$ cat config.mk
export PLATFORM = asap7
export DESIGN_NAME = pulse_cfg_ctrl
export DESIGN_NICKNAME = d
export VERILOG_FILES = /design/src/rtl/pulse_cfg_ctrl.sv
export SDC_FILE = /design/constraint.sdc
export NUM_CORES = 1
export LEC_CHECK = 0
export BUFFER_PORTS_ARGS = -buffer_cell BUFx2_ASAP7_75t_R
export CAP_MARGIN = 5
export CELL_PAD_IN_SITES_DETAIL_PLACEMENT = 1
export CELL_PAD_IN_SITES_GLOBAL_PLACEMENT = 1
export CORE_MARGIN = 1
export CORE_UTILIZATION = 50
export CORNER = BC
export CTS_BUF_LIST = BUFx16f_ASAP7_75t_R
export DETAILED_ROUTE_END_ITERATION = 7
export GPL_TIMING_DRIVEN = 0
export PLACE_DENSITY = 0.8
export SYNTH_ARGS = -nofsm -noshare
export SYNTH_HDL_FRONTEND = slang
export SYNTH_SLANG_ARGS = --single-unit
export TNS_END_PERCENT = 50
$ cat constraint.sdc
# times in ps, capacitances in fF
create_clock -name clk_i -period 630 [get_ports clk_i]
set_input_delay 157.5 -clock clk_i [delete_from_list [all_inputs] [get_ports clk_i]]
set_output_delay 157.5 -clock clk_i [all_outputs]
set_load 5 [all_outputs]
$ cat src/rtl/pulse_cfg_ctrl.sv
// Shadowed DELAY/WIDTH configuration sequencer: commits are applied atomically once the
// pulse block queue drains or is flushed. Optional drain timeout: define PULSE_CFG_TIMEOUT_EN.
module pulse_cfg_ctrl #(
   parameter int TS_W          = 48,
   parameter int QUEUE_W       = 11,
   parameter int DRAIN_TIMEOUT = 4096
) (
   input  logic               clk_i,
   input  logic               rst_n_i,
   input  logic               reg_wr_i,
   input  logic [2:0]         reg_addr_i,
   input  logic [31:0]        reg_data_i,
   input  logic [QUEUE_W-1:0] queue_i,
   input  logic               out_i,
   output logic [TS_W-1:0]    DELAY_o,
   output logic [TS_W-1:0]    WIDTH_o,
   output logic               FORCE_RST_o,
   output logic               busy_o,
   output logic               cfg_err_o,
   output logic               tmo_err_o,
   output logic [15:0]        commit_cnt_o
);

   typedef enum logic [2:0] {
      ST_IDLE   = 3'd0,
      ST_DRAIN  = 3'd1,
      ST_FLUSH  = 3'd2,
      ST_SETTLE = 3'd3,
      ST_APPLY  = 3'd4
   } state_t;

   localparam logic [2:0] ADDR_DELAY_L = 3'd0;
   localparam logic [2:0] ADDR_DELAY_H = 3'd1;
   localparam logic [2:0] ADDR_WIDTH_L = 3'd2;
   localparam logic [2:0] ADDR_WIDTH_H = 3'd3;
   localparam logic [2:0] ADDR_CTRL    = 3'd4;

   state_t            state_q, state_d;
   logic [TS_W-1:0]   sh_delay_q, sh_delay_d;
   logic [TS_W-1:0]   sh_width_q, sh_width_d;
   logic [TS_W-1:0]   cp_delay_q, cp_delay_d;
   logic [TS_W-1:0]   cp_width_q, cp_width_d;
   logic              commit_pend_q, commit_pend_d;
   logic              force_pend_q, force_pend_d;
   logic              commit_path_q, commit_path_d;
   logic              settle_q, settle_d;
   logic [TS_W-1:0]   delay_q, delay_d;
   logic [TS_W-1:0]   width_q, width_d;
   logic              force_rst_q, force_rst_d;
   logic              busy_q, busy_d;
   logic              cfg_err_q, cfg_err_d;
   logic [15:0]       cnt_q, cnt_d;

   logic              wr_ctrl_s, commit_wr_s, force_wr_s, err_clr_s;
   logic              drained_s;
   logic              take_force_s, take_commit_s, reject_s;

`ifdef PULSE_CFG_TIMEOUT_EN
   localparam int TMO_W = (DRAIN_TIMEOUT > 2) ? $clog2(DRAIN_TIMEOUT) : 1;
   localparam logic [TMO_W-1:0] TMO_LAST = TMO_W'(DRAIN_TIMEOUT - 1);
   localparam logic [TMO_W-1:0] TMO_ONE  = TMO_W'(1);

   logic [TMO_W-1:0]  tmo_cnt_q, tmo_cnt_d;
   logic              tmo_err_q, tmo_err_d;
   logic              tmo_hit_s;
`endif

   assign wr_ctrl_s   = reg_wr_i && (reg_addr_i == ADDR_CTRL);
   assign commit_wr_s = wr_ctrl_s && reg_data_i[0];
   assign force_wr_s  = wr_ctrl_s && reg_data_i[1];
   assign err_clr_s   = wr_ctrl_s && (reg_data_i[1:0] == 2'b00);
   assign drained_s   = (queue_i == '0) && !out_i;

   // FSM state register
   always_ff @(posedge clk_i or negedge rst_n_i) begin
      if (!rst_n_i) begin
         state_q <= ST_IDLE;
      end else begin
         state_q <= state_d;
      end
   end

   // FSM next-state logic; FORCE outranks a pending COMMIT in IDLE
   always_comb begin
      state_d       = state_q;
      take_force_s  = 1'b0;
      take_commit_s = 1'b0;
      reject_s      = 1'b0;
`ifdef PULSE_CFG_TIMEOUT_EN
      tmo_hit_s     = 1'b0;
`endif
      case (state_q)
         ST_IDLE: begin
            if (force_pend_q) begin
               take_force_s = 1'b1;
               state_d      = ST_FLUSH;
            end else if (commit_pend_q) begin
               if (sh_width_q == '0) begin
                  reject_s = 1'b1;
                  state_d  = ST_IDLE;
               end else begin
                  take_commit_s = 1'b1;
                  state_d       = ST_DRAIN;
               end
            end else begin
               state_d = ST_IDLE;
            end
         end
         ST_DRAIN: begin
`ifdef PULSE_CFG_TIMEOUT_EN
            // drain wins a tie with the timeout
            if (drained_s) begin
               state_d = ST_APPLY;
            end else if (tmo_cnt_q == TMO_LAST) begin
               tmo_hit_s = 1'b1;
               state_d   = ST_FLUSH;
            end else begin
               state_d = ST_DRAIN;
            end
`else
            if (drained_s) begin
               state_d = ST_APPLY;
            end else begin
               state_d = ST_DRAIN;
            end
`endif
         end
         ST_FLUSH: begin
            state_d = ST_SETTLE;
         end
         ST_SETTLE: begin
            if (settle_q) begin
               state_d = commit_path_q ? ST_APPLY : ST_IDLE;
            end else begin
               state_d = ST_SETTLE;
            end
         end
         ST_APPLY: begin
            state_d = ST_IDLE;
         end
         default: begin
            state_d = ST_IDLE;
         end
      endcase
   end

   // Shadow registers, pending requests and commit snapshot
   always_comb begin
      sh_delay_d = sh_delay_q;
      sh_width_d = sh_width_q;
      if (reg_wr_i) begin
         case (reg_addr_i)
            ADDR_DELAY_L: sh_delay_d[31:0]      = reg_data_i;
            ADDR_DELAY_H: sh_delay_d[TS_W-1:32] = reg_data_i[TS_W-33:0];
            ADDR_WIDTH_L: sh_width_d[31:0]      = reg_data_i;
            ADDR_WIDTH_H: sh_width_d[TS_W-1:32] = reg_data_i[TS_W-33:0];
            default: begin
               sh_delay_d = sh_delay_q;
               sh_width_d = sh_width_q;
            end
         endcase
      end else begin
         sh_delay_d = sh_delay_q;
         sh_width_d = sh_width_q;
      end

      // a request written on the edge that consumes the pending one merges into it
      if (take_commit_s || reject_s) begin
         commit_pend_d = 1'b0;
      end else begin
         commit_pend_d = commit_pend_q | commit_wr_s;
      end
      if (take_force_s) begin
         force_pend_d = 1'b0;
      end else begin
         force_pend_d = force_pend_q | force_wr_s;
      end

      if (take_commit_s) begin
         cp_delay_d    = sh_delay_q;
         cp_width_d    = sh_width_q;
         commit_path_d = 1'b1;
      end else if (take_force_s) begin
         cp_delay_d    = cp_delay_q;
         cp_width_d    = cp_width_q;
         commit_path_d = 1'b0;
      end else begin
         cp_delay_d    = cp_delay_q;
         cp_width_d    = cp_width_q;
         commit_path_d = commit_path_q;
      end

      settle_d = (state_q == ST_SETTLE);
   end

   // FSM output logic: next values of the registered outputs
   always_comb begin
      force_rst_d = (state_d == ST_FLUSH);
      busy_d      = (state_d != ST_IDLE) | commit_pend_d | force_pend_d;
      cfg_err_d   = reject_s | (cfg_err_q & ~err_clr_s);
      if (state_q == ST_APPLY) begin
         delay_d = cp_delay_q;
         width_d = cp_width_q;
         cnt_d   = cnt_q + 16'd1;
      end else begin
         delay_d = delay_q;
         width_d = width_q;
         cnt_d   = cnt_q;
      end
   end

   // Datapath and output registers
   always_ff @(posedge clk_i or negedge rst_n_i) begin
      if (!rst_n_i) begin
         sh_delay_q    <= '0;
         sh_width_q    <= '0;
         cp_delay_q    <= '0;
         cp_width_q    <= '0;
         commit_pend_q <= 1'b0;
         force_pend_q  <= 1'b0;
         commit_path_q <= 1'b0;
         settle_q      <= 1'b0;
         delay_q       <= '0;
         width_q       <= '0;
         force_rst_q   <= 1'b0;
         busy_q        <= 1'b0;
         cfg_err_q     <= 1'b0;
         cnt_q         <= 16'd0;
      end else begin
         sh_delay_q    <= sh_delay_d;
         sh_width_q    <= sh_width_d;
         cp_delay_q    <= cp_delay_d;
         cp_width_q    <= cp_width_d;
         commit_pend_q <= commit_pend_d;
         force_pend_q  <= force_pend_d;
         commit_path_q <= commit_path_d;
         settle_q      <= settle_d;
         delay_q       <= delay_d;
         width_q       <= width_d;
         force_rst_q   <= force_rst_d;
         busy_q        <= busy_d;
         cfg_err_q     <= cfg_err_d;
         cnt_q         <= cnt_d;
      end
   end

`ifdef PULSE_CFG_TIMEOUT_EN
   // Timeout counter is zero on DRAIN entry and advances every DRAIN cycle
   always_comb begin
      if (state_q == ST_DRAIN) begin
         tmo_cnt_d = tmo_cnt_q + TMO_ONE;
      end else begin
         tmo_cnt_d = '0;
      end
      tmo_err_d = tmo_hit_s | (tmo_err_q & ~err_clr_s);
   end

   // Timeout counter and sticky timeout error registers
   always_ff @(posedge clk_i or negedge rst_n_i) begin
      if (!rst_n_i) begin
         tmo_cnt_q <= '0;
         tmo_err_q <= 1'b0;
      end else begin
         tmo_cnt_q <= tmo_cnt_d;
         tmo_err_q <= tmo_err_d;
      end
   end

   assign tmo_err_o = tmo_err_q;
`else
   assign tmo_err_o = 1'b0;
`endif

   assign DELAY_o      = delay_q;
   assign WIDTH_o      = width_q;
   assign FORCE_RST_o  = force_rst_q;
   assign busy_o       = busy_q;
   assign cfg_err_o    = cfg_err_q;
   assign commit_cnt_o = cnt_q;

endmodule

* After elaboration in Yosys (flattened, before gate mapping)
Cells that the tools add are included.
** Cells by class
- $add $sub $neg :: 1
- Equal/unequal tests :: 9
- Multiplexer cells :: 21
- Bitwise logic cells :: 7
- Reductions and logical operators :: 18
** Operators with widths (count)
- $logic_not 48->1 :: 1
- $add 16x1->16 const B :: 1
- $eq 3x2->1 const B :: 5
- $mux 1 :: 15
- $mux 3 :: 5
- $pmux 3 s4 :: 1
- $logic_not 11->1 :: 1
- $reduce_and 2->1 :: 4
- $eq 3x1->1 const B :: 2
- $eq 3x3->1 const B :: 2
- $logic_not 3->1 :: 2
- $logic_and 1x1->1 :: 5
- $or 1x1->1 :: 5
- $reduce_bool 3->1 :: 1
- $logic_not 2->1 :: 1
- $reduce_bool 2->1 :: 1
- $and 1x1->1 :: 1
- $logic_not 1->1 :: 1
- $logic_or 1x1->1 :: 1
- $not 1->1 :: 1
** Storage, ports and cells
- Register bits :: 314
- Bits of input ports :: 50
- Output and inout port bits :: 116
- Word-level logic and storage cells :: 73

* Longest topological paths before layout
Gate-level depths: netlist (run 1).
- Word-level depth :: 9
- Gate-level depth with buffers :: 8
- Mapped depth without buffers :: 5

* Worst setup path before layout (run 1)
OpenSTA, ideal clock, no wires.
- Path kind :: input port to flip-flop
- Start :: input port reg_wr_i
- End :: register sh_delay_q[33]
- Library setup time :: 14.7 ps
- Arrival :: 257.4 ps
- Data required time :: 615.3 ps
- Slack :: 357.9 ps
- Cell stages on the path :: 5
- Path buffers :: 1
- Path through :: INVx1 -> OR4x1 -> BUFx2 -> NAND2x1 -> OA21x2
** On the way
- Longest elaborated chain between the ends :: 1
** RTL lines
- start, declared :: line 10 : input logic reg_wr_i,
- $reduce_and 2->1 (no source line)
- end signal, assigned :: line 230 : sh_delay_q <= sh_delay_d;
- end, declared :: line 39 : logic [TS_W-1:0] sh_delay_q, sh_delay_d;
Every way passes these cells.
A chain may end at the register's enable or synchronous reset.

* Final worst setup path (run 1)
- Start :: register cnt_q[12], in the netlist commit_cnt_o[12]
- End :: output port commit_cnt_o[12]
** RTL lines
- start, declared :: line 52 : logic [15:0] cnt_q, cnt_d;
- start signal, assigned :: line 243 : cnt_q <= cnt_d;
- end, declared :: line 21 : output logic [15:0] commit_cnt_o
No word-level cell between the ends.

==> reports/qor.txt, run 1 <==
status -> finished, final reports clean
TNS Setup -> 0 ps
FF+latch count, synth -> 314
average size of a mapped cell -> 0.166 µm²
post_cts resized -> 0
CP Data Arrival Time -> 147 ps
Multi-input gate area -> 67.2 µm²
Ant. Diodes -> 0
vias in the first global route -> 12300
max-slew violations -> 0
Clk pwr share -> 20.7%
Nets -> 1748
Yosys Warn Count -> 1
M4 wire length -> 363 µm
maximum fanout along the worst path -> 4
post-DP HPWL -> 3300 µm
leakage -> 110 nW
sequential fraction of design power -> 46.4%
min Tclk post-route -> 304 ps
die width -> 21.9 µm
Crit Path Class -> register to output pin
fin crit share -> 48.3%
Hold WC Path Type -> register to register
total power -> 2.67 mW
CTS Hold Bufs -> 0
drc violations -> 0
unrepaired setup endpoints after global routing -> no
grt ovf -> 0
root buf cell -> BUFx16f
hold violation total from the final report -> 0
startpoint types -> register
Max Fclk -> 3290 MHz
Core ar. -> 392 µm²
max_slew headroom -> 30.0%
Comb pwr share -> 32.9%
Final WS setup -> 326 ps
Placer Congestion -> 0.576
synthesized instance count -> 1198
P&R area growth vs syn -> 19.1%
post-synthesis cell area -> 199 µm²
Worst Skew -> 6.93 ps
first-pass GRT wire length -> 6810 µm
final setup violation count -> 0
Routed Antenna Nets -> 0
Via Count -> 13000
Die Ht -> 21.9 µm
Iteration-0 DRC Markers -> 333
Pint -> 1.73 mW
CTS Buf Count -> 18
Sw Pwr -> 938 µW
routed len/inst -> 2.37 µm
Starting Density -> 50.7%
cell row count -> 73
worst vdd ir -> 3.26 mV
Max clock buf depth -> 3
number of fill cells -> 2770
total of max-cap violations -> 0
share of cells above drive strength 1 -> 30.2%
Pwr per Cell Area -> 11300 mW/mm²
CP required -> 473 ps
# Post-CTS Setup Buffers -> 0
CTS tree -> done
Tightest Pin Transition -> 224 ps
DRT M2 WL -> 1630 µm
Yosys cell types -> 24
global-route usage over all layers -> 11.0%
clk sinks -> 314
DR pass1 iterations -> 5
Critical Path End Type -> output pin
Vias/cell -> 7.00
sequential share of the synthesized area -> 60.0%
clock latency on the worst-skew pair -> 57 ps
H-tree levels -> 1
M3 Wirelength -> 2230 µm
Switching Share -> 35.2%
largest net degree at the start of global routing -> 106
Top Ports -> 166
Sequential Area -> 119 µm²
Worst-path clk slew -> 13 ps
Port Buffers -> 164
Die Area -> 481 µm²
dpl ws -> 324 ps
final wirelength -> 4390 µm
metal layers:
layer | GRT usage, % | up-vias | part of all wire [%]
M6 | 0 | 0 | 0
M2 | 25.8 | 7536 | 37
M7 | 0 | - | 0
M5 | 2.40 | 0 | 3.7
M1 | - | 4642 | -
M4 | 2.67 | 139 | 8.3
M3 | 23.3 | 653 | 51
path summary, 6_finish.rpt:
path                                                   start                         end  slack (ps)  cells past startpoint
worst max-delay path            commit_cnt_o[12]$_DFFE_PN0P_            commit_cnt_o[12]         326                      2
worst min-delay path               commit_path_q$_DFFE_PN0P_   commit_path_q$_DFFE_PN0P_          39                      1
worst max register to register          state_q[2]$_DFF_PN0_  cp_delay_q[17]$_DFFE_PN0P_         363                      6
worst min register to register     commit_path_q$_DFFE_PN0P_   commit_path_q$_DFFE_PN0P_          39                      1
max in group asynchronous                            rst_n_i     DELAY_o[21]$_DFFE_PN0P_         393                      3
min in group asynchronous                            rst_n_i     DELAY_o[40]$_DFFE_PN0P_         101                      1
Yosys cell counts:
master	n	area, µm²
BUFx2	82	5.98
XNOR2x2	13	2.08
AOI21x1	97	11.3
OAI21x1	5	0.583
TIELOx1	1	0.0437
BUFx3	6	0.525
NAND2x1	120	10.5
OA21x2	117	11.9
OR4x1	9	0.919
OR5x1	5	0.583
AND4x1	12	1.22
TIEHIx1	1	0.0437
NOR2x1	84	7.35
DFFASRHQNx1	314	119
NAND2x2	1	0.146
AO22x1	1	0.131
OA211x2	96	11.2
AND2x2	3	0.262
AND3x1	4	0.350
OR2x2	4	0.350
AO21x1	78	6.82
INVx1	129	5.64
OR3x1	13	1.14
AND5x1	3	0.350
layout by cell type (no fill, tap or decap), drive strengths merged, types with 4 or more instances in the layout:
cell type,instances
AND4,12
NOR2,84
OR2,4
AND3,4
OAI21,5
NAND2,121
INV,139
OA21,117
OR3,13
OR5,5
OA211,96
TIEHI,314
AOI21,97
XNOR2,13
OR4,9
AO21,78
DFFASRHQN,314
BUF,274
power groups by stage:
stage	sequential, mW	combinational, mW	clock (mW)
floorplan	1.23	0.686	0
global placement	1.26	0.867	0
detailed placement	1.25	0.881	0
CTS	1.24	0.886	0.553
global route	1.25	0.921	0.574
finish	1.24	0.878	0.551
cells by family after synthesis:
family | after synthesis | synth area share (%)
compound gates | 394 | 21.2
other cells | 2 | 0.0441
flops | 314 | 60.0
buf+inv | 217 | 6.12
simple gates | 258 | 11.7
xor+xnor | 13 | 1.05
critical path, stage by stage (launching register included):
cell	delay, ps
DFFASRHQNx1	52
INVx1	15
BUFx2	22
area by class of cell:
cell class,count,area share [%]
Buffer,88,2.75
Clock buffer,19,2.58
Clock inverter,11,0.407
Inverter,129,2.39
Multi-Input combinational cell,665,28.4
Sequential cell,314,50.3
Tap cell,146,1.80
Tie cell,315,5.83
Timing Repair Buffer,167,5.49
registers in the layout, indices dropped and copies added (netlist names):
register / flops
cp_width_q: 48
cfg_err_o: 1
settle_q: 1
FORCE_RST_o: 1
cp_delay_q: 48
state_q: 3
sh_delay_q: 48
sh_width_q: 48
DELAY_o: 48
busy_o: 1
commit_path_q: 1
commit_pend_q: 1
force_pend_q: 1
WIDTH_o: 48
commit_cnt_o: 16
per-stage QoR:
step / std cells / area, µm² / hold slack [ps] / util [%]
after CTS: 1854 / 237 / 38.4 / 60.4
after floorplan: 1511 / 212 / 36.4 / -
after global placement: 1821 / 228 / 38.0 / 58.3
after global routing: 1854 / 237 / 40.9 / 60.4
final: 1854 / 237 / 38.6 / 60.4
after detailed placement: 1824 / 229 / 38.2 / 58.6
No activity file was read; power rests on OpenSTA's default activity.
==> inputs of run 2 (changes only) <==
--- a/config.mk
+++ b/config.mk
@@ -10,12 +10,12 @@
 export CELL_PAD_IN_SITES_DETAIL_PLACEMENT = 1
 export CELL_PAD_IN_SITES_GLOBAL_PLACEMENT = 1
 export CORE_MARGIN = 1
-export CORE_UTILIZATION = 50
+export CORE_UTILIZATION = 44
 export CORNER = BC
 export CTS_BUF_LIST = BUFx16f_ASAP7_75t_R
 export DETAILED_ROUTE_END_ITERATION = 7
 export GPL_TIMING_DRIVEN = 0
-export PLACE_DENSITY = 0.8
+export PLACE_DENSITY = 0.75
 export SYNTH_ARGS = -nofsm -noshare
 export SYNTH_HDL_FRONTEND = slang
 export SYNTH_SLANG_ARGS = --single-unit
==> constraint.sdc (replaced) <==
# times in ps, capacitances in fF
create_clock -name clk_i -period 270 [get_ports clk_i]
set_input_delay 67.5 -clock clk_i [delete_from_list [all_inputs] [get_ports clk_i]]
set_output_delay 67.5 -clock clk_i [all_outputs]
set_load 5 [all_outputs]
==> reports/qor.txt, run 2 (synthesis results as in run 1) <==
unrepaired setup endpoints after global routing -> no
max-slew violations -> 0 (unchanged)
CP Data Arrival Time -> 286 ps (+140 ps)
Routed Antenna Nets -> 0 (unchanged)
min Tclk post-route -> 248 ps
maximum fanout along the worst path -> 10 (+6)
M3 Wirelength -> 2120 µm (-5.0%)
Vias/cell -> 6.94 (-0.79%)
number of fill cells -> 2970 (+7.2%)
Starting Density -> 44.5% (-6.2 points)
clk sinks -> 314 (unchanged)
cell row count -> 78 (+6.8%)
fin crit share -> 91.7%
H-tree levels -> 1 (unchanged)
R2R depth -> 8 (+2)
Final WS setup -> 22.3 ps (-304 ps)
Crit Reg-Reg Startpoint -> sh_width_q[33]$_DFFE_PN0P_
Tightest Pin Transition -> 310 ps (+86.0 ps)
Die Ht -> 23.2 µm (+6.0%)
grt ovf -> 0 (unchanged)
total of max-cap violations -> 0 (unchanged)
CTS tree -> done
first-pass GRT wire length -> 6780 µm (-0.43%)
largest net degree at the start of global routing -> 116 (+9.4%)
Core ar. -> 446 µm² (+14%)
clock latency on the worst-skew pair -> 58 ps (about the same)
Worst Skew -> 6.77 ps (-0.155 ps)
hold violation total from the final report -> 0 (unchanged)
commonest cells after routing, fill and taps aside -> 314 x DFFASRHQNx1, 314 x TIEHIx1, 245 x BUFx2
Iteration-0 DRC Markers -> 344 (+3.3%)
R2R Path End -> cp_delay_q[37]$_DFFE_PN0P_
die width -> 23.2 µm (+6.0%)
worst vdd ir -> 8.93 mV (+170%)
root buf cell -> BUFx16f
Crit Path Class -> register to register
Ant. Diodes -> 0 (unchanged)
P&R area growth vs syn -> 19.1% (about the same)
Hold WC Path Type -> primary input to async pin
DR pass1 iterations -> 4 (-1)
startpoint types -> register
post-DP HPWL -> 3270 µm (-0.76%)
DRT M2 WL -> 1720 µm (+5.8%)
Final Instance Area -> 236 µm² (about the same)
final wirelength -> 4400 µm (+0.36%)
dpl ws -> 8.39 ps (-316 ps)
Worst-path clk slew -> 15 ps (+2 ps)
Pwr per Cell Area -> 26200 mW/mm² (+130%)
Max Fclk -> 4040 MHz
max_slew headroom -> 3.16% (-27 points)
drc violations -> 0 (unchanged)
Placer Congestion -> 0.572 (-0.68%)
Via Count -> 12900 (-0.31%)
placed cell areas -> 230 µm² (+0.10%)
status -> finished, final reports clean
Top Ports -> 166 (unchanged)
Nets -> 1748 (unchanged)
final setup violation count -> 0 (unchanged)
r2r setup slk -> 22 ps (-340 ps)
Die Area -> 540 µm² (+12%)
Port Buffers -> 164 (unchanged)
Max clock buf depth -> 3 (unchanged)
vias in the first global route -> 12000 (-2.5%)
CP required -> 309 ps (-164 ps)
routed len/inst -> 2.36 µm (-0.12%)
share of cells above drive strength 1 -> 30.1% (-0.041 points)
leakage -> 110 nW (-0.11%)
global-route usage over all layers -> 9.84% (-1.2 points)
M4 wire length -> 382 µm (+5.2%)
TNS Setup -> 0 ps (unchanged)
Critical Path End Type -> register
CTS Buf Count -> 18 (unchanged)
[run 2: metal layers]
layer	share of wire [%]	vias up	track usage [%]
M4	8.7	138	2.56
M2	39	7503	23.8
M5	4.0	0	2.60
M7	0	-	0
M1	-	4641	-
M6	0	0	0
M3	48	648	19.5
[run 2: worst max-delay path, stage by stage, from the launching register on]
cell and delay [ps]:
DFFASRHQNx1 49, AND4x1 26, NAND2x1 9, OR4x1 26, BUFx3 21, BUFx2 27
BUFx2 27, OA211x2 27, AOI21x1 10
[run 2: what timing repair did]
item	CTS	global route
setup buffers	0	1
hold buffers	0	0
endpoints found under the hold margin	0	0
endpoints found under the setup margin	0	11
resized for setup	0	0
[run 2: metrics by stage]
stage / hold slack [ps] / total power [mW] / utilization, % / std cells
after floorplan: 36.4 / 4.46 / - / 1511
after CTS: 17.2 / 6.24 / 53.0 / 1862
final: 11.8 / 6.20 / 53.0 / 1863
after global routing: 16.2 / 6.40 / 53.0 / 1863
after global placement: 38.5 / 4.98 / 51.3 / 1831
after detailed placement: 39.1 / 4.98 / 51.5 / 1833
[run 2: how the worst max path moves through the flow]
| stage | from | slack [ps] | endpoint |
|---|---|---|---|
| after floorplan | commit_cnt_o[0]$_DFFE_PN0P_ | 57 | commit_cnt_o[15]$_DFFE_PN0P_ |
| after global placement | rst_n_i | -214 | DELAY_o[39]$_DFFE_PN0P_ |
| after detailed placement | state_q[2]$_DFF_PN0_ | 8 | cp_delay_q[32]$_DFFE_PN0P_ |
| after CTS | state_q[1]$_DFF_PN0_ | 5 | cp_delay_q[37]$_DFFE_PN0P_ |
| after global routing | sh_width_q[41]$_DFFE_PN0P_ | 19 | cp_delay_q[28]$_DFFE_PN0P_ |
| final | sh_width_q[33]$_DFFE_PN0P_ | 22 | cp_delay_q[37]$_DFFE_PN0P_ |
[run 2: cell type report]
type,count,area [µm²],share of cell area (%)
clock buffer,19,6.09,2.58
tie,315,13.8,5.83
tap,156,4.55,1.92
multi-input combinational,665,67.2,28.4
clock inverter,10,0.569,0.241
inverter,129,5.64,2.39
timing repair buffer,167,13.0,5.51
sequential,314,119,50.3
buffer,88,6.50,2.75
[run 2: report_power, final]
part,total [mW],leakage (nW),switching [mW],internal [mW]
Sequential,2.89,36.2,0.425,2.47
Clock,1.26,6.51,0.611,0.654
Combinational,2.05,67.1,1.13,0.912
Total,6.20,110,2.17,4.03
